This design was run with a modified .lib file in place of the original IHP SG13G2 PDK's. Gate delays, capacitances and power were changed (see the excerpt below), so these are not the results of the original IHP SG13G2. The PDK's .lef, .gds and wire RC files are unchanged.

File: src/rtl/ttm_regbank.sv
// ttm_regbank -- parametrised register bank for the TTM4 emulator core.
//
// Holds the program counter (PA), the nibble-addressed jump register (JR),
// N_OR output-port registers (OR) and a synchronised copy of the external
// input port (IR). The decoder drives the active-low strobes; the ALU writes
// through STOREBUS and reads through LOADBUS.
//
// Ports:
//   CLK       rising-edge system clock
//   RST       asynchronous active-low reset
//   nPC_INC   low: PC <- PC + 1 (modulo 2^(NIBS*NIB_W))
//   nPC_LD    low: PC <- JR (wins over nPC_INC, uses pre-store JR)
//   nJR_ST    low: JR nibble ST_SEL <- STOREBUS
//   nOR_ST    low: OR[OR_SEL] nibble ST_SEL <- STOREBUS
//   ST_SEL    store nibble index (out of range: no write)
//   OR_SEL    output register index (out of range: no write)
//   LD_SRC    LOADBUS source, 0 = JR, 1 = synchronised IR
//   LD_SEL    LOADBUS nibble index (out of range: LOADBUS = 0)
//   nLD_OUT   low: drive selected nibble on LOADBUS, high: LOADBUS = 0
//   STOREBUS  write data nibble
//   IR        asynchronous external input port
//   PA        program counter
//   LOADBUS   read data nibble (combinational from registers)
//   OR        output ports, channel k at [k*NIBS*NIB_W +: NIBS*NIB_W]
//   PC_WRAP   one-cycle pulse after an increment wraps PC to 0
//   IR_CHG    one-cycle pulse when the synchronised IR value changes
module ttm_regbank #(
    parameter int NIB_W   = 4,
    parameter int NIBS    = 2,
    parameter int N_OR    = 2,
    parameter int IR_SYNC = 2
) (
    input  logic                                         CLK,
    input  logic                                         RST,
    input  logic                                         nPC_INC,
    input  logic                                         nPC_LD,
    input  logic                                         nJR_ST,
    input  logic                                         nOR_ST,
    input  logic [((NIBS > 1) ? $clog2(NIBS) : 1)-1:0]   ST_SEL,
    input  logic [((N_OR > 1) ? $clog2(N_OR) : 1)-1:0]   OR_SEL,
    input  logic                                         LD_SRC,
    input  logic [((NIBS > 1) ? $clog2(NIBS) : 1)-1:0]   LD_SEL,
    input  logic                                         nLD_OUT,
    input  logic [NIB_W-1:0]                             STOREBUS,
    input  logic [NIBS*NIB_W-1:0]                        IR,
    output logic [NIBS*NIB_W-1:0]                        PA,
    output logic [NIB_W-1:0]                             LOADBUS,
    output logic [N_OR*NIBS*NIB_W-1:0]                   OR,
    output logic                                         PC_WRAP,
    output logic                                         IR_CHG
);

    localparam int RW = NIBS * NIB_W;
    localparam int SW = (NIBS > 1) ? $clog2(NIBS) : 1;
    localparam int OW = (N_OR > 1) ? $clog2(N_OR) : 1;

    logic [RW-1:0] pc_q, pc_d;
    logic          wrap_q, wrap_d;
    logic [RW-1:0] jr_q, jr_d;
    logic [RW-1:0] or_q [N_OR];
    logic [RW-1:0] or_d [N_OR];
    logic [RW-1:0] ir_sync_q [IR_SYNC];
    logic [RW-1:0] ir_sync_d [IR_SYNC];
    logic [RW-1:0] ir_d1_q, ir_d1_d;
    logic [RW-1:0] ir_q;
    logic [RW-1:0] ld_src_word;

    assign ir_q = ir_sync_q[IR_SYNC-1];

    // Program counter: load beats increment; only an increment from
    // all-ones raises the wrap flag, so a load of 0 never does.
    always_comb begin
        pc_d   = pc_q;
        wrap_d = 1'b0;
        if (!nPC_LD) begin
            pc_d = jr_q;
        end else if (!nPC_INC) begin
            pc_d   = pc_q + RW'(1);
            wrap_d = &pc_q;
        end
    end

    // Nibble stores. Matching the index against every legal nibble/channel
    // makes an out-of-range index fall through as a no-op.
    always_comb begin
        jr_d = jr_q;
        if (!nJR_ST) begin
            for (int n = 0; n < NIBS; n++) begin
                if (ST_SEL == SW'(n)) begin
                    jr_d[n*NIB_W +: NIB_W] = STOREBUS;
                end
            end
        end
    end

    always_comb begin
        for (int k = 0; k < N_OR; k++) begin
            or_d[k] = or_q[k];
        end
        if (!nOR_ST) begin
            for (int k = 0; k < N_OR; k++) begin
                for (int n = 0; n < NIBS; n++) begin
                    if (OR_SEL == OW'(k) && ST_SEL == SW'(n)) begin
                        or_d[k][n*NIB_W +: NIB_W] = STOREBUS;
                    end
                end
            end
        end
    end

    // Input synchroniser chain plus a one-deep history for change detection.
    always_comb begin
        ir_sync_d[0] = IR;
        for (int s = 1; s < IR_SYNC; s++) begin
            ir_sync_d[s] = ir_sync_q[s-1];
        end
        ir_d1_d = ir_q;
    end

    always_ff @(posedge CLK or negedge RST) begin
        if (!RST) begin
            pc_q    <= '0;
            wrap_q  <= 1'b0;
            jr_q    <= '0;
            ir_d1_q <= '0;
            for (int k = 0; k < N_OR; k++) begin
                or_q[k] <= '0;
            end
            for (int s = 0; s < IR_SYNC; s++) begin
                ir_sync_q[s] <= '0;
            end
        end else begin
            pc_q    <= pc_d;
            wrap_q  <= wrap_d;
            jr_q    <= jr_d;
            ir_d1_q <= ir_d1_d;
            for (int k = 0; k < N_OR; k++) begin
                or_q[k] <= or_d[k];
            end
            for (int s = 0; s < IR_SYNC; s++) begin
                ir_sync_q[s] <= ir_sync_d[s];
            end
        end
    end

    // Read path: only the select/enable inputs reach LOADBUS without a flop.
    always_comb begin
        ld_src_word = LD_SRC ? ir_q : jr_q;
        LOADBUS     = '0;
        if (!nLD_OUT) begin
            for (int n = 0; n < NIBS; n++) begin
                if (LD_SEL == SW'(n)) begin
                    LOADBUS = ld_src_word[n*NIB_W +: NIB_W];
                end
            end
        end
    end

    always_comb begin
        OR = '0;
        for (int k = 0; k < N_OR; k++) begin
            OR[k*RW +: RW] = or_q[k];
        end
    end

    assign PA      = pc_q;
    assign PC_WRAP = wrap_q;
    assign IR_CHG  = (ir_q != ir_d1_q);

endmodule

File: config.mk
export PLATFORM = ihp-sg13g2
export DESIGN_NAME = ttm_regbank
export DESIGN_NICKNAME = d
export VERILOG_FILES = /design/src/rtl/ttm_regbank.sv
export SDC_FILE = /design/constraint.sdc
export NUM_CORES = 1
export LEC_CHECK = 0
export ABC_AREA = 0
export BUFFER_PORTS_ARGS = -buffer_cell sg13g2_buf_2
export CAP_MARGIN = 25
export CORE_UTILIZATION = 48
export CTS_BUF_LIST = sg13g2_buf_4 sg13g2_buf_8 sg13g2_buf_16
export CTS_CLUSTER_SIZE = 7
export DETAILED_ROUTE_END_ITERATION = 12
export LIB_FILES = /design/modified/sg13g2_stdcell_typ_1p20V_25C.lib
export PLACE_DENSITY = 0.77
export SKIP_LAST_GASP = 1
export SYNTH_ARGS = -nofsm -noshare
export SYNTH_HDL_FRONTEND = slang
export SYNTH_SLANG_ARGS = --single-unit
File: constraint.sdc
create_clock -name CLK -period 0.8 [get_ports CLK]
set_clock_uncertainty 0.1 [all_clocks]
set_input_delay 0.04 -clock CLK [delete_from_list [all_inputs] [get_ports CLK]]
set_output_delay 0.04 -clock CLK [all_outputs]
set_load 0.05 [all_outputs]
File: ihp-sg13g2_excerpts/config.mk
# Some lines of ihp-sg13g2/config.mk
# The design's config.mk overrides what is set with ?=.
export DONT_USE_CELLS += \
sg13g2_lgcp_1 \
sg13g2_sighold \
sg13g2_slgcp_1 \
sg13g2_dfrbp_2
export MIN_ROUTING_LAYER    ?= Metal2
export MAX_ROUTING_LAYER    ?= Metal5
File: ihp-sg13g2_excerpts/tech.lef
# Some lines of ihp-sg13g2/lef/sg13g2_tech.lef
LAYER Metal2
  TYPE ROUTING ;
  DIRECTION VERTICAL ;
  PITCH 0.48 ;
  WIDTH 0.20 ;
END Metal2
LAYER Metal3
  TYPE ROUTING ;
  DIRECTION HORIZONTAL ;
  PITCH 0.42 ;
  WIDTH 0.20 ;
END Metal3
LAYER Metal4
  TYPE ROUTING ;
  DIRECTION VERTICAL ;
  PITCH 0.48 ;
  WIDTH 0.20 ;
END Metal4
LAYER Metal5
  TYPE ROUTING ;
  DIRECTION HORIZONTAL ;
  PITCH 0.42 ;
  WIDTH 0.20 ;
END Metal5
# Some lines of ihp-sg13g2/lef/sg13g2_stdcell.lef
SITE CoreSite
  CLASS CORE ;
  SIZE 0.48 BY 3.78 ;
END CoreSite
File: ihp-sg13g2_excerpts/setRC.tcl
# Some lines of ihp-sg13g2/setRC.tcl
# Resistance in kohm and capacitance in pF, per um of wire. Final timing uses extracted values instead.
set_layer_rc -layer Metal2 -resistance 2.53519E-03 -capacitance 1.69121E-04
set_layer_rc -layer Metal3 -resistance 1.54329E-03 -capacitance 1.82832E-04
set_layer_rc -layer Metal4 -resistance 6.31424E-04 -capacitance 1.66454E-04
set_layer_rc -layer Metal5 -resistance 6.84051E-04 -capacitance 8.57431E-05
set_wire_rc -signal -resistance 2.07259E-03 -capacitance 1.73072E-04
set_wire_rc -clock -resistance 2.48603E-03 -capacitance 1.44812E-04
File: ihp-sg13g2_excerpts/modified/cells.lib
/* modified .lib (not the original values) */
/* An excerpt, not the whole library; the values are the modified ones that the flow read. Cells:
   for some kinds of gate, the type with the most instances after synthesis of run 1. It also covers
   part of the worst setup path after layout of run 1. Delay tables are given for some arcs of that
   path, cut to the rows and columns near its slews and loads. Where several tables fit an arc's
   edges, the slowest sets its delay; tables that set no delay on this path are left out. Further
   tables are examples, with their first few index points only. Other cells, attributes and tables
   are omitted. */
/* /design/modified/sg13g2_stdcell_typ_1p20V_25C.lib (modified) */
library (sg13g2_stdcell_typ_1p20V_25C) {
  delay_model : table_lookup;
  capacitive_load_unit (1,pf);
  leakage_power_unit : "1pW";
  time_unit : "1ns";
  voltage_unit : "1V";
  input_threshold_pct_fall : 50;
  input_threshold_pct_rise : 50;
  nom_voltage : 1.2;
  output_threshold_pct_fall : 50;
  output_threshold_pct_rise : 50;
  slew_lower_threshold_pct_fall : 20;
  slew_lower_threshold_pct_rise : 20;
  slew_upper_threshold_pct_fall : 80;
  slew_upper_threshold_pct_rise : 80;
  power_lut_template (POWER_7x7ds1) {
    variable_1 : input_transition_time;
    variable_2 : total_output_net_capacitance;
  }
  lu_table_template (TIMING_DELAY_7x7ds1) {
    variable_1 : input_net_transition;
    variable_2 : total_output_net_capacitance;
  }
  power_lut_template (passive_POWER_7x1ds1) {
    variable_1 : input_transition_time;
  }
  cell (sg13g2_a21oi_1) {
    area : 9.072;
    cell_leakage_power : 124.78;
    pin (Y) {
      direction : "output";
      function : "!((A1*A2)+B1)";
      max_capacitance : 0.3;
      timing () {
        related_pin : "A1";
        timing_sense : negative_unate;
        timing_type : combinational;
        cell_rise (TIMING_DELAY_7x7ds1) {
          index_1 ("0.0186, 0.0966");
          index_2 ("0.001, 0.0234, 0.039");
          values ( \
            "0.0281461, 0.107222, 0.161242", \
            "0.0435887, 0.126697, 0.180971" \
          );
        }
      }
    }
    pin (A1) {
      direction : "input";
      capacitance : 0.00400851;
      rise_capacitance : 0.00397127;
      fall_capacitance : 0.00404575;
    }
    pin (A2) {
      direction : "input";
      capacitance : 0.00405582;
      rise_capacitance : 0.00411744;
      fall_capacitance : 0.0039942;
    }
    pin (B1) {
      direction : "input";
      capacitance : 0.00382813;
      rise_capacitance : 0.0039219;
      fall_capacitance : 0.00373436;
    }
  }
  cell (sg13g2_and3_1) {
    area : 12.7008;
    cell_leakage_power : 95.3303;
    pin (X) {
      direction : "output";
      function : "(A*B*C)";
      max_capacitance : 0.3;
      timing () {
        related_pin : "A";
        timing_sense : positive_unate;
        timing_type : combinational;
        cell_rise (TIMING_DELAY_7x7ds1) {
          index_1 ("0.0186, 0.0966, 0.174");
          index_2 ("0.001, 0.0234, 0.039");
          values ( \
            "0.0575363, 0.105925, 0.134061", \
            "0.077888, 0.126604, 0.154924", \
            "0.0927034, 0.142401, 0.170736" \
          );
        }
      }
    }
    pin (A) {
      direction : "input";
      capacitance : 0.00337251;
      rise_capacitance : 0.00336304;
      fall_capacitance : 0.00338196;
    }
    pin (B) {
      direction : "input";
      capacitance : 0.00334417;
      rise_capacitance : 0.00340018;
      fall_capacitance : 0.00328815;
    }
    pin (C) {
      direction : "input";
      capacitance : 0.0033549;
      rise_capacitance : 0.00342689;
      fall_capacitance : 0.00328291;
    }
  }
  cell (sg13g2_buf_2) {
    area : 9.072;
    cell_leakage_power : 99.8498;
    pin (X) {
      direction : "output";
      function : "A";
      max_capacitance : 0.6;
    }
    pin (A) {
      direction : "input";
      capacitance : 0.00240972;
      rise_capacitance : 0.00244996;
      fall_capacitance : 0.00236948;
    }
  }
  cell (sg13g2_buf_8) {
    area : 23.5872;
    pin (X) {
      direction : "output";
      function : "A";
      max_capacitance : 2.4;
      timing () {
        related_pin : "A";
        timing_sense : positive_unate;
        timing_type : combinational;
        cell_fall (TIMING_DELAY_7x7ds1) {
          index_1 ("0.0186, 0.0966");
          index_2 ("0.001, 0.1872");
          values ( \
            "0.0598888, 0.122155", \
            "0.0951881, 0.158603" \
          );
        }
      }
    }
    pin (A) {
      direction : "input";
      capacitance : 0.00788052;
      rise_capacitance : 0.00801214;
      fall_capacitance : 0.0077489;
    }
  }
  cell (sg13g2_dfrbpq_1) {
    area : 48.9888;
    cell_leakage_power : 571.778;
    pin (Q) {
      direction : "output";
      function : "IQ";
      max_capacitance : 0.3;
    }
    pin (CLK) {
      direction : "input";
      capacitance : 0.00376676;
      rise_capacitance : 0.00403832;
      fall_capacitance : 0.00344995;
      internal_power () {
        rise_power (passive_POWER_7x1ds1) {
          index_1 ("0.0186, 0.0966, 0.174");
          values ( \
            "0.0100526, 0.00970106, 0.00972508" \
          );
        }
      }
    }
    pin (D) {
      direction : "input";
      capacitance : 0.00193068;
      rise_capacitance : 0.00191696;
      fall_capacitance : 0.00194442;
    }
    pin (RESET_B) {
      direction : "input";
      capacitance : 0.00691786;
      rise_capacitance : 0.00693136;
      fall_capacitance : 0.0069066;
    }
    ff (IQ,IQN) {
      clear : "RESET_B'";
      clocked_on : "CLK";
      next_state : "D";
    }
  }
  cell (sg13g2_dfrbpq_2) {
    area : 50.8032;
    pin (Q) {
      direction : "output";
      function : "IQ";
      max_capacitance : 0.6;
      timing () {
        related_pin : "CLK";
        timing_sense : non_unate;
        timing_type : rising_edge;
        cell_fall (TIMING_DELAY_7x7ds1) {
          index_1 ("0.0186, 0.0966");
          index_2 ("0.001, 0.0468");
          values ( \
            "0.111753, 0.153543", \
            "0.13693, 0.178672" \
          );
        }
      }
    }
    pin (CLK) {
      direction : "input";
      capacitance : 0.00377952;
      rise_capacitance : 0.00405154;
      fall_capacitance : 0.00346217;
    }
    pin (D) {
      direction : "input";
      capacitance : 0.00193566;
      rise_capacitance : 0.00192213;
      fall_capacitance : 0.00194921;
    }
    pin (RESET_B) {
      direction : "input";
      capacitance : 0.00697778;
      rise_capacitance : 0.00699187;
      fall_capacitance : 0.00696604;
    }
    ff (IQ,IQN) {
      clear : "RESET_B'";
      clocked_on : "CLK";
      next_state : "D";
    }
  }
  cell (sg13g2_inv_1) {
    area : 5.4432;
    cell_leakage_power : 69.3035;
    pin (Y) {
      direction : "output";
      function : "!(A)";
      max_capacitance : 0.3;
      timing () {
        related_pin : "A";
        timing_sense : negative_unate;
        timing_type : combinational;
        cell_rise (TIMING_DELAY_7x7ds1) {
          index_1 ("0.0186, 0.0966, 0.174");
          index_2 ("0.001, 0.0234, 0.039");
          values ( \
            "0.0113106, 0.0466933, 0.0704754", \
            "0.0219084, 0.0700585, 0.0947881", \
            "0.0272026, 0.0885665, 0.11618" \
          );
        }
      }
    }
    pin (A) {
      direction : "input";
      capacitance : 0.00272408;
      rise_capacitance : 0.00277324;
      fall_capacitance : 0.00267492;
    }
  }
  cell (sg13g2_mux2_1) {
    area : 18.144;
    cell_leakage_power : 275.9;
    pin (X) {
      direction : "output";
      function : "(!S*A0)+(S*A1)";
      max_capacitance : 0.3;
      timing () {
        related_pin : "A0";
        timing_sense : positive_unate;
        timing_type : combinational;
        cell_rise (TIMING_DELAY_7x7ds1) {
          index_1 ("0.0186, 0.0966");
          index_2 ("0.001, 0.0234");
          values ( \
            "0.0396589, 0.0751092", \
            "0.0574862, 0.0931036" \
          );
        }
      }
      internal_power () {
        related_pin : "S";
        rise_power (POWER_7x7ds1) {
          index_1 ("0.0186, 0.0966");
          index_2 ("0.001, 0.0234, 0.039");
          values ( \
            "0.00825986, 0.00860621, 0.00863123", \
            "0.00817674, 0.00850552, 0.00855867" \
          );
        }
      }
    }
    pin (A0) {
      direction : "input";
      capacitance : 0.00339227;
      rise_capacitance : 0.00344407;
      fall_capacitance : 0.00334046;
    }
    pin (A1) {
      direction : "input";
      capacitance : 0.00351922;
      rise_capacitance : 0.00357082;
      fall_capacitance : 0.00346763;
    }
    pin (S) {
      direction : "input";
      capacitance : 0.00616138;
      rise_capacitance : 0.00621784;
      fall_capacitance : 0.00610492;
    }
  }
  cell (sg13g2_nand2_1) {
    area : 7.2576;
    pin (Y) {
      direction : "output";
      function : "!(A*B)";
      max_capacitance : 0.3;
      timing () {
        related_pin : "B";
        timing_sense : negative_unate;
        timing_type : combinational;
        cell_fall (TIMING_DELAY_7x7ds1) {
          index_1 ("0.0186, 0.0966");
          index_2 ("0.001, 0.0234, 0.039");
          values ( \
            "0.0245426, 0.0897225, 0.134301", \
            "0.0417861, 0.115542, 0.16067" \
          );
        }
      }
    }
    pin (A) {
      direction : "input";
      capacitance : 0.00285707;
      rise_capacitance : 0.00289836;
      fall_capacitance : 0.00281578;
    }
    pin (B) {
      direction : "input";
      capacitance : 0.00294834;
      rise_capacitance : 0.00306507;
      fall_capacitance : 0.0028316;
    }
  }
  cell (sg13g2_nand3b_1) {
    area : 12.7008;
    cell_leakage_power : 150.667;
    pin (Y) {
      direction : "output";
      function : "!(!A_N*B*C)";
      max_capacitance : 0.3;
    }
    pin (A_N) {
      direction : "input";
      capacitance : 0.00220033;
      rise_capacitance : 0.00222999;
      fall_capacitance : 0.00217066;
    }
    pin (B) {
      direction : "input";
      capacitance : 0.00294336;
      rise_capacitance : 0.003048;
      fall_capacitance : 0.00283871;
    }
    pin (C) {
      direction : "input";
      capacitance : 0.00295994;
      rise_capacitance : 0.00308004;
      fall_capacitance : 0.00283984;
    }
  }
  cell (sg13g2_nor2_1) {
    area : 7.2576;
    cell_leakage_power : 86.2404;
    pin (Y) {
      direction : "output";
      function : "!(A+B)";
      max_capacitance : 0.3;
    }
    pin (A) {
      direction : "input";
      capacitance : 0.003588;
      rise_capacitance : 0.00355437;
      fall_capacitance : 0.00362163;
    }
    pin (B) {
      direction : "input";
      capacitance : 0.00344449;
      rise_capacitance : 0.00353147;
      fall_capacitance : 0.0033575;
    }
  }
  cell (sg13g2_nor4_2) {
    area : 21.7728;
    pin (Y) {
      direction : "output";
      function : "!(A+B+C+D)";
      max_capacitance : 0.6;
      timing () {
        related_pin : "C";
        timing_sense : negative_unate;
        timing_type : combinational;
        cell_rise (TIMING_DELAY_7x7ds1) {
          index_1 ("0.0186, 0.0966");
          index_2 ("0.001, 0.0468");
          values ( \
            "0.0649576, 0.260219", \
            "0.0817671, 0.278767" \
          );
        }
      }
    }
    pin (A) {
      direction : "input";
      capacitance : 0.00679548;
      rise_capacitance : 0.00671697;
      fall_capacitance : 0.00687397;
    }
    pin (B) {
      direction : "input";
      capacitance : 0.00674625;
      rise_capacitance : 0.00672578;
      fall_capacitance : 0.00676671;
    }
    pin (C) {
      direction : "input";
      capacitance : 0.00669303;
      rise_capacitance : 0.00672618;
      fall_capacitance : 0.00665988;
    }
    pin (D) {
      direction : "input";
      capacitance : 0.00653008;
      rise_capacitance : 0.00674804;
      fall_capacitance : 0.00631213;
    }
  }
  cell (sg13g2_xor2_1) {
    area : 14.5152;
    cell_leakage_power : 151.55;
    pin (X) {
      direction : "output";
      function : "(A^B)";
      max_capacitance : 0.3;
      timing () {
        related_pin : "A";
        timing_sense : positive_unate;
        timing_type : combinational;
        when : "!B";
        cell_fall (TIMING_DELAY_7x7ds1) {
          index_1 ("0.0186, 0.0966");
          index_2 ("0.001, 0.0234, 0.039");
          values ( \
            "0.0815209, 0.138747, 0.171682", \
            "0.108421, 0.16659, 0.199689" \
          );
        }
      }
      internal_power () {
        related_pin : "B";
        rise_power (POWER_7x7ds1) {
          index_1 ("0.0186, 0.0966");
          index_2 ("0.001, 0.0234, 0.039");
          values ( \
            "0.00519508, 0.00488897, 0.00473072", \
            "0.00468561, 0.00464502, 0.00454278" \
          );
        }
      }
    }
    pin (A) {
      direction : "input";
      capacitance : 0.00649216;
      rise_capacitance : 0.00656942;
      fall_capacitance : 0.00641487;
    }
    pin (B) {
      direction : "input";
      capacitance : 0.00580324;
      rise_capacitance : 0.00589495;
      fall_capacitance : 0.00571153;
    }
  }
}
Results with the modified .lib:
Word-level counts from Yosys, hierarchy flattened --
Index checks and enable logic that the tools add are counted.
Word-level totals: register bits 57, bits of input ports 23, output and inout port bits 30, word-level logic and storage cells 36
Operators by class: $add $sub $neg 1, equality and inequality tests 2, muxes and demuxes 7, bitwise gates (word level) 4, reduce and logical (&&, ||, !) cells 11
Operators by type and width (number):
- $mux W8 | 3
- $reduce_and A2 Y1 | 6
- $add A8 B1 Y8 const B | 1
- $mux W4 | 2
- $ne A8 B8 Y1 | 1
- $reduce_and A8 Y1 | 1
- $logic_and A1 B1 Y1 | 4
- $not A1 Y1 | 4
- $mux W1 | 2
- $ne A2 B2 Y1 const B | 1

Depth between registers and ports, before layout --
Gate-level depths: netlist of run 1.
depth in word-level cells 3, gate-level depth with buffers 4, gate-level depth less buffers 4

Worst setup path after synthesis of run 1 --
OpenSTA, ideal clock, no wires.
kind register to register, from reg pc_q[0] (netlist: PA[0]), to reg pc_q[4] (netlist: PA[4]), library setup time 0.079 ns, data arrival time 0.603 ns, setup slack 0.018 ns, cell stages (with the launch flop) 5, period minus slack after synthesis 0.782 ns, path through dfrbpq_1 -> nor2b_1 -> nand4_1 -> xor2_1 -> a21oi_1
Between the ends: longest elaborated chain between the ends 3
RTL lines:
- from (decl) | RTL line 57 | logic [RW-1:0] pc_q, pc_d;
- from (signal assigned) | RTL line 133 | pc_q <= pc_d;
- $add A8 B1 Y8 | RTL line 78 | pc_d = pc_q + RW'(1);
- $mux W8 | RTL line 77 | end else if (!nPC_INC) begin
- $mux W8 | RTL line 75 | if (!nPC_LD) begin
Every way passes these cells. The select of a mux whose other input is x is not followed. A chain may end at the register's enable or synchronous reset.

Worst setup path in the final report of run 1 --
from reg ir_sync_q (netlist bit ir_d1_d[2]), to out IR_CHG
Between the ends: longest elaborated chain between the ends 1
RTL lines:
- from (decl) | RTL line 62 | logic [RW-1:0] ir_sync_q [IR_SYNC];
- from (signal, indexed assignment) | RTL line 141 | ir_sync_q[s] <= ir_sync_d[s];
- $ne A8 B8 Y1 | RTL line 168 | assign IR_CHG = (ir_q != ir_d1_q);
- to (decl) | RTL line 50 | output logic IR_CHG
Every way passes these cells.

Use of the excerpt's cells after synthesis of run 1 --
Instances and area:
- dfrbpq_1 | number 57, area of all instances 2792.4 um^2
- mux2_1 | number 25, area of all instances 453.6 um^2
- xor2_1 | number 11, area of all instances 159.7 um^2
- nor2_1 | number 11, area of all instances 79.8 um^2
- a21oi_1 | number 7, area of all instances 63.5 um^2
- nand3b_1 | number 3, area of all instances 38.1 um^2
- buf_2 | number 3, area of all instances 27.2 um^2
- inv_1 | number 2, area of all instances 10.9 um^2
- and3_1 | number 1, area of all instances 12.7 um^2
- nand2_1 | number 1, area of all instances 7.3 um^2
- types not in the excerpt (9) | number 25, area of all instances 381.0 um^2
- total | number 146, area of all instances 4026.2 um^2

Cell delays on the worst setup path of the routed design of run 1 --
With extracted wires. A load is pins plus wire; the timer also models wire resistance, so a delay can differ from the table's value at that load.
Launch: kind register to output, launch clock arrival 0.3997 ns
Arcs:
- dfrbpq_2 | timing arc CLK -> Q, edges rise -> fall, wire delay to the input 0.0000 ns, slew at the input 0.0308 ns, load capacitance 0.0199 pF, arc delay 0.1327 ns, arrival at the output 0.5325 ns
- xor2_1 | timing arc A -> X, edges fall -> fall, wire delay to the input 0.0003 ns, slew at the input 0.0289 ns, load capacitance 0.0098 pF, arc delay 0.1075 ns, arrival at the output 0.6402 ns
- nor4_2 | timing arc C -> Y, edges fall -> rise, wire delay to the input 0.0001 ns, slew at the input 0.0692 ns, load capacitance 0.0059 pF, arc delay 0.0967 ns, arrival at the output 0.7370 ns
- nand2_1 | timing arc B -> Y, edges rise -> fall, wire delay to the input 0.0001 ns, slew at the input 0.0814 ns, load capacitance 0.0091 pF, arc delay 0.0644 ns, arrival at the output 0.8015 ns
- buf_8 | timing arc A -> X, edges fall -> fall, wire delay to the input 0.0001 ns, slew at the input 0.0483 ns, load capacitance 0.0531 pF, arc delay 0.0905 ns, arrival at the output 0.8920 ns
At the end point: data arrival time 0.8928 ns, data required time 0.6600 ns, setup slack -0.2328 ns

Results with the modified .lib:
==> results of run 1 <==
kinds of logic after synthesis:
| kind of cell | Yosys count |
|---|---|
| xor gates and xnor gates | 16 |
| muxes | 29 |
| and+or+nand+nor | 30 |
| AOI/OAI and AO/OA | 7 |
| buffers and inverters | 7 |
| DFF | 57 |
per-stage QoR:
| stage | area (µm²) | setup WS, ns | setup TNS (ns) |
|---|---|---|---|
| final | 6600 | -0.233 | -0.869 |
| after global routing | 6600 | -0.279 | -1.16 |
| after CTS | 6340 | -0.259 | -1.01 |
| after detailed placement | 4590 | 0.0321 | 0 |
| after global placement | 4590 | 0.123 | 0 |
| after floorplan | 4030 | 0.0181 | 0 |
metal layers:
| layer | global-route usage | share of wire | up-vias |
|---|---|---|---|
| Metal1 | - | - | 828 |
| Metal2 | 0.199 | 0.57 | 778 |
| Metal3 | 0.111 | 0.39 | 40 |
| Metal4 | 0.00119 | 0.037 | 0 |
| Metal5 | 0 | 0 | - |
cell type report:
cell class / count / area, µm²
multi-input cells: 82 / 1220
repair buffers: 116 / 1660
clock buffers: 24 / 842
fillers: 232 / 1330
inverters: 2 / 10.9
flip-flops and latches: 57 / 2860
state kept, by name, summed over array words and instances (netlist names):
name       count
ir_sync_d      8
OR            16
ir_d1_q        8
PC_WRAP        1
PA             8
jr_q           8
ir_d1_d        8
path summary, 6_finish.rpt:
| kind | startpoint | endpoint |
|---|---|---|
| max | ir_d1_d[2] | IR_CHG |
| min | ir_sync_d[3] | ir_d1_d[3] |
| max reg2reg | PA[0] | PA[4] |
| min reg2reg | ir_sync_d[3] | ir_d1_d[3] |
| max in group asynchronous | RST | ir_d1_d[5] |
| min in group asynchronous | RST | ir_d1_q[3] |
Yosys cell counts, drive strengths merged:
| library cell | n | area (µm²) |
|---|---|---|
| nor4 | 2 | 21.8 |
| nor2 | 11 | 79.8 |
| nand3 | 2 | 18.1 |
| nand3b | 3 | 38.1 |
| mux4 | 4 | 152 |
| nor2b | 5 | 45.4 |
| nor3 | 3 | 34.5 |
| xnor2 | 5 | 72.6 |
| buf | 5 | 41.7 |
| xor2 | 11 | 160 |
| a21oi | 7 | 63.5 |
| dfrbpq | 57 | 2790 |
| nand4 | 2 | 21.8 |
| inv | 2 | 10.9 |
| mux2 | 25 | 454 |
| nand2 | 1 | 7.26 |
| and3 | 1 | 12.7 |
report_power, final:
group	switching, mW	internal [mW]
combinational	0.814	0.689
sequential	0.210	3.89
clock	1.17	2.46
repair_timing:
| action | 4_1_cts | 5_1_grt |
|---|---|---|
| hold endpoints to repair | 98 | 23 |
| resized for setup | 74 | 31 |
| setup buffers | 7 | 12 |
| pin swaps | 4 | 9 |
| hold buffers | 28 | 3 |
| cloned | 0 | 0 |
| endpoints found under the setup margin | 29 | 32 |
==> flow_summary.ini, run 1 <==
[global_route]
grt_pass1_wl_um = 12700
overflow = 0
antenna_found_initial = 0
grt_usage = 0.0749
grt_pass1_vias = 1755
grt_max_degree = 17

[drt]
drt_wl_total_um = 9160
routedWlPerCell_um = 32.6
route.metal3.wl_um = 3580
via_per_inst = 5.86
dr_wl_metal4_um = 339
drcViolationCount = 0
drt_iter0_drc = 85
drt-pass1-iter-count = 4
final_antenna_net_count = 0
via_count = 1646
wl_metal2_um = 5240

[hold_path]
hold_depth = 0
hold_path.class = reg2reg

[timing]
relSlewSlack = 0.887
drv_fanout = 1
worstMarginPinSlew_ns = 0.284
finalHoldViolations = 0
setup_ws_ns = -0.233
finalSetupViolCount = 6
min_period_over_period = 1.29
fin_hold_ws_ns = 0.0282
rsz0062_at_grt = true
period_minus_slack_ns = 1.03
final_max_slew_viol_count = 0
fmax_mhz = 968

[floorplanning]
start_util = 0.508
die_h_um = 127
rows = 23
coreArea_um2 = 7930
die_area_um2 = 16000
dieWidth_um = 127
tap_cells = 0
ios = 53

[placement]
numPortBuffers = 52
dp.cells = 210
dpl.hpwl_um = 5380
gp_congestion = 0.546

[logic_synthesis]
synth-seq-area-share = 0.694
synth-compound-area-share = 0.0158
synthCells = 146
syn_avg_cell_area_um2 = 27.6
synthesis.nets = 169
muxShareOfSynthArea = 0.151
ys_ff_latch = 57
synthSimpleGateAreaFrac = 0.0694
synth_comb_area_leader = multiplexers
synth_cell_types = 19
synth_xor_area_frac = 0.0577
synth_warnings = 1
synth_area_um2 = 4030

[cells_and_area]
syn_to_final_growth_pct = 63.8
fin_nets = 299
final_cells = 281
drive_gt1_frac = 0.456
final_cell_mix = dfrbpq_2, buf_8, buf_1, dlygate4sd3_1, buf_2
antenna_cells = 0
layout_commonest_cell = dfrbpq_2
utilization = 0.832

[setup_path]
cp_slowest_stage_delay_ns = 0.13
cp.depth = 4
rrSetupSlack_ns = 0.03
critPathRequiredTime_ns = 0.66
reg2regPathDepth = 4
critPathSlowestCell = dfrbpq_2
path_class = reg2out
crit_buf_inv = 1
critPathArrivalTime_ns = 0.89
critPathTopFamily = simple AND/OR/NAND/NOR gates
end_kind = output pin
crit_path_cell_trace = xor2_1 > nor4_2 > nand2_1 > buf_8
cp-start-kind = register
crit_fanout = 3

[clocking]
clockBufferDepth = 2
clk_pin_slew_ns = 0.03
cts_tree = done
h-tree-depth = 4
clk_latency_ns = 0.40
cts_made_buffers = 17
clock_sinks = 57
cts_root_buf = buf_4

[flow_run]
cap_violations = 0

[outcome]
violations = max-fanout violations, negative setup slack
status = finished, violations left

[pwr]
ir_drop_mv = 11.3
power.density_nw_per_um2 = 1400
p_total_mw = 9.25
leakagePower_nw = 126
(Power assumes the default switching activity.)
==> run 2, diff against run 1 <==
--- a/config.mk
+++ b/config.mk
@@ -8,12 +8,11 @@
 export ABC_AREA = 0
 export BUFFER_PORTS_ARGS = -buffer_cell sg13g2_buf_2
 export CAP_MARGIN = 25
-export CORE_UTILIZATION = 48
+export CORE_UTILIZATION = 30
 export CTS_BUF_LIST = sg13g2_buf_4 sg13g2_buf_8 sg13g2_buf_16
 export CTS_CLUSTER_SIZE = 7
 export DETAILED_ROUTE_END_ITERATION = 12
 export LIB_FILES = /design/modified/sg13g2_stdcell_typ_1p20V_25C.lib
-export PLACE_DENSITY = 0.77
 export SKIP_LAST_GASP = 1
 export SYNTH_ARGS = -nofsm -noshare
 export SYNTH_HDL_FRONTEND = slang
==> constraint.sdc (replaced) <==
create_clock -name CLK -period 1.3 [get_ports CLK]
set_clock_uncertainty 0.1 [all_clocks]
set_input_delay 0.065 -clock CLK [delete_from_list [all_inputs] [get_ports CLK]]
set_output_delay 0.065 -clock CLK [all_outputs]
set_load 0.05 [all_outputs]
Results with the modified .lib:
==> run 2 against run 1 <==
The run ends with max-fanout violations unresolved. Non-clock buffer count fell by 18. Largest cell class unchanged. Final area fell by 9.7%. Global-route usage fell by 2.9 points. Final cell count down 6.4%. Die area increased by 42%.
==> flow_summary.ini, run 2 (synthesis gave the netlist of run 1 again) <==
[hold_path]
hold_path.class = reg2reg
min_from = ir_sync_d[0]

[setup_path]
r2r_start = PA[1]
cp_slowest_stage_delay_ns = 0.13
critPathArrivalTime_ns = 0.94
critPathSlowestCell = dfrbpq_1
critPathTopFamily = simple AND/OR/NAND/NOR gates
cp-start-kind = register
path_class = reg2out
end_kind = output pin
critPathRequiredTime_ns = 1.13
crit_path_start = ir_d1_d[4]
crit_buf_inv = 1
crit_path_cell_trace = xor2_1 > nor4_1 > nand2_1 > buf_2
crit_fanout = 3

[timing]
finalHoldViolations = 0
min_period_over_period = 0.854
relSlewSlack = 0.881
worstMarginPinSlew_ns = 0.298
fin_setup_tns_ns = 0
period_minus_slack_ns = 1.11
drv_fanout = 1
fin_hold_ws_ns = 0.0293
rsz0062_at_grt = false
fmax_mhz = 901
finalSetupViolCount = 0
final_max_slew_viol_count = 0

[cells_and_area]
final_cell_mix = dfrbpq_1, buf_2, dlygate4sd3_1, mux2_1, buf_16
fin_nets = 281
largest_reg_flops = 16
syn_to_final_growth_pct = 47.9
antenna_cells = 0
drive_gt1_frac = 0.297
layout_commonest_cell = dfrbpq_1

[drt]
drt_wl_total_um = 7100
drcViolationCount = 0
route.metal3.wl_um = 2910
dr_wl_metal4_um = 31
routedWlPerCell_um = 27.0
final_antenna_net_count = 0
drt_iter0_drc = 60
drt-pass1-iter-count = 4
via_per_inst = 5.36
wl_metal2_um = 4160
via_count = 1409

[clocking]
clk_latency_ns = 0.41
holdBufCountCts = 34
cts-resized-gates = 0
cts_made_buffers = 17
clk_pin_slew_ns = 0.03
cts_root_buf = buf_4
postCtsSetupBuffers = 0
h-tree-depth = 4
clock_sinks = 57
cts_tree = done
clockBufferDepth = 2

[pwr]
ir_drop_mv = 4.28
power.density_nw_per_um2 = 899
leakagePower_nw = 349

[global_route]
overflow = 0
grt_usage = 0.0462
grt_pass1_vias = 1576
grt_max_degree = 17
grt_pass1_wl_um = 10700
antenna_found_initial = 0

[floorplanning]
tap_cells = 0
die_area_um2 = 22800
start_util = 0.308
coreArea_um2 = 13100
die_h_um = 151
dieWidth_um = 151
rows = 30
ios = 53

[placement]
dpl.hpwl_um = 5210
gp_congestion = 0.487
numPortBuffers = 52

[flow_run]
cap_violations = 0

[outcome]
status = finished, violations left
violations = max-fanout violations
run 2: cell types whose count changed in the layout (fill, tap and decap cells not counted), moves of 2 or more:
cell,before,now
buf_1,29,11
buf_2,27,52
buf_8,31,1
dfrbpq_1,20,57
dfrbpq_2,37,0
dlygate4sd3_1,28,34
nor2b_1,1,5
nor2b_2,4,0
nor4_1,0,2
nor4_2,2,0
run 2: path summary, 6_finish.rpt:
kind | depth (start not counted) | endpoint | slack [ns]
min reg2reg | 0 | ir_d1_d[0] | 0.03
max in group asynchronous | 4 | ir_d1_q[6] | 0.65
min in group asynchronous | 2 | ir_sync_d[2] | 0.10
min | 0 | ir_d1_d[0] | 0.03
max | 4 | IR_CHG | 0.19
max reg2reg | 5 | PA[7] | 0.23
run 2: power by group:
group | switching [mW] | internal [mW] | total (mW)
Clock | 0.690 | 1.52 | 2.21
Combinational | 0.430 | 0.254 | 0.684
Sequential | 0.106 | 2.35 | 2.46
Total | 1.23 | 4.13 | 5.35
run 2: metal layers:
layer | up-vias | GRT usage | part of all wire
Metal1 | 791 | - | -
Metal2 | 608 | 0.122 | 0.59
Metal3 | 10 | 0.0685 | 0.41
Metal4 | 0 | 0 | 0.0044
Metal5 | - | 0 | 0
run 2: layout make-up:
| type | instances | area (µm²) |
|---|---|---|
| fillers | 735 | 7110 |
| multi-input cells | 82 | 1180 |
| inverters | 2 | 10.9 |
| flip-flops and latches | 57 | 2790 |
| clock buffers | 24 | 842 |
| repair buffers | 98 | 1130 |
run 2: metrics by stage:
step | cells | total power [mW] | utilization | instance area (µm²) | setup WS [ns]
2_1_floorplan | 146 | 2.89 | - | 4030 | 0.518
3_3_place_gp | 205 | 3.11 | 0.349 | 4560 | 0.586
3_5_place_dp | 205 | 3.11 | 0.349 | 4560 | 0.570
4_1_cts | 263 | 5.41 | 0.456 | 5960 | 0.150
5_1_grt | 263 | 5.55 | 0.456 | 5960 | 0.0994
6_report | 263 | 5.35 | 0.456 | 5960 | 0.190
==> run 3, diff against run 2 <==
--- a/config.mk
+++ b/config.mk
@@ -13,6 +13,7 @@
 export CTS_CLUSTER_SIZE = 7
 export DETAILED_ROUTE_END_ITERATION = 12
 export LIB_FILES = /design/modified/sg13g2_stdcell_typ_1p20V_25C.lib
+export MAX_ROUTING_LAYER = Metal4
 export SKIP_LAST_GASP = 1
 export SYNTH_ARGS = -nofsm -noshare
 export SYNTH_HDL_FRONTEND = slang
==> constraint.sdc (replaced) <==
create_clock -name CLK -period 1.34 [get_ports CLK]
set_clock_uncertainty 0.1 [all_clocks]
set_input_delay 0.067 -clock CLK [delete_from_list [all_inputs] [get_ports CLK]]
set_output_delay 0.067 -clock CLK [all_outputs]
set_load 0.05 [all_outputs]
Results with the modified .lib:
==> run 3 against run 2 <==
The flow still finishes with violations (max-fanout violations). Total power is 3.0% lower. Setup slack gained 0.011 ns. Clock power down 3%. Sequential cell count is the same. Critical path type unchanged. Count of clock-buffer cells in the layout did not move. Register-to-register slack better by 0.30 ns. Via count decreased by 1.1%. Highest routed layer unchanged. Final area shrank 0.55%. Critical path depth is the same.
==> flow_summary.ini, run 3 (synthesis gave the netlist of run 1 again) <==
[drt]
drt-pass1-iter-count = 4
drt_iter0_drc = 51
drcViolationCount = 0
drt_wl_total_um = 7040
dr_wl_metal4_um = 70
routedWlPerCell_um = 27.0
final_antenna_net_count = 0
via_per_inst = 5.34
via_count = 1394
dr.max_layer_used = Metal4
route.metal3.wl_um = 2870
wl_metal2_um = 4100

[clocking]
cts_made_buffers = 17
clk_latency_ns = 0.41
clk_pin_slew_ns = 0.03
h-tree-depth = 4
postCtsSetupBuffers = 0
clockBufferDepth = 2
clock_sinks = 57
cts-resized-gates = 0
cts_tree = done
cts_root_buf = buf_4

[setup_path]
crit_fanout = 3
end_kind = output pin
critPathRequiredTime_ns = 1.17
cp-start-kind = register
reg2regPathDepth = 3
critPathArrivalTime_ns = 0.97
path_class = reg2out

[global_route]
grt_max_degree = 17
overflow = 0
antenna_found_initial = 0
grt_pass1_wl_um = 11000
grt_usage = 0.0643
grt_pass1_vias = 1572

[pwr]
ir_drop_mv = 6.85
power.density_nw_per_um2 = 876
leakagePower_nw = 348

[timing]
fmax_mhz = 878
worstMarginPinSlew_ns = 0.293
final_max_slew_viol_count = 0
finalHoldViolations = 0
relSlewSlack = 0.883
period_minus_slack_ns = 1.14
setup_ws_ns = 0.201
min_period_over_period = 0.850
drv_fanout = 1
rsz0062_at_grt = false
finalSetupViolCount = 0
fin_setup_tns_ns = 0

[placement]
pre_cts_ws_ns = 0.522
gp_congestion = 0.605
numPortBuffers = 52
dpl.hpwl_um = 5120

[floorplanning]
start_util = 0.308
die_area_um2 = 22800
dieWidth_um = 151
die_h_um = 151
ios = 53
rows = 30
tap_cells = 0
coreArea_um2 = 13100

[outcome]
violations = max-fanout violations
status = finished, violations left

[cells_and_area]
drive_gt1_frac = 0.299
antenna_cells = 0
multi_input_area_um2 = 1180
fillers = 752
layout_commonest_cell = dfrbpq_1
final_cell_mix = dfrbpq_1, buf_2, dlygate4sd3_1, mux2_1, buf_16
fin_nets = 279
seq_area_um2 = 2790
largest_reg_flops = 16
syn_to_final_growth_pct = 47.1

[hold_path]
hold_depth = 0
hold_path.class = reg2reg

[flow_run]
cap_violations = 0
==> run 3: cell count changes in the layout (fill, tap and decap cells not counted), sizes merged <==
cell	delta
dlygate4sd3	-2
==> run 3: repair_timing <==
action                                  CTS  global route
hold endpoints to repair                 61             0
hold buffers                             32             0
endpoints found under the setup margin    0             0
==> run 3: critical path, cell delays in order, from the launching register on <==
cell      delay [ns]
dfrbpq_1        0.13
xor2_1          0.11
nor4_1          0.14
nand2_1         0.05
buf_2           0.13
==> run 3: report_power, final <==
group / total, mW / internal, mW / switching, mW
sequential: 2.39 / 2.28 / 0.104
combinational: 0.655 / 0.241 / 0.414
clock: 2.15 / 1.47 / 0.675
total: 5.19 / 4.00 / 1.19
==> run 3: worst paths after layout <==
kind                              startpoint          to  slack (ns)
worst min-delay path            ir_sync_d[4]  ir_d1_d[4]        0.03
worst max-delay path              ir_d1_d[4]      IR_CHG        0.20
max in group asynchronous                RST     jr_q[4]        0.60
worst max register to register         PA[0]       PA[0]        0.53
min in group asynchronous                RST  ir_d1_d[4]        0.10
worst min register to register  ir_sync_d[4]  ir_d1_d[4]        0.03
==> run 3: per-stage QoR <==
step,hold WS (ns),utilization,cell area (µm²),std cells,power [mW]
floorplan,-0.0114,-,4030,146,2.80
finish,0.0289,0.453,5920,261,5.19
CTS,0.0250,0.453,5920,261,5.24
global placement,0.0236,0.349,4560,205,3.01
global route,0.0246,0.453,5920,261,5.39
detailed placement,0.0233,0.349,4560,205,3.02
==> run 3: cell type report <==
type,count,area share
sequential,57,0.471
multi-input combinational,82,0.199
timing repair buffer,96,0.185
clock buffer,24,0.142
inverter,2,0.00184
==> run 3: metal layers <==
metal / global-route usage / vias up
Metal5: - / -
Metal4: 0 / 0
Metal3: 0.0713 / 13
Metal2: 0.120 / 587
Metal1: - / 794
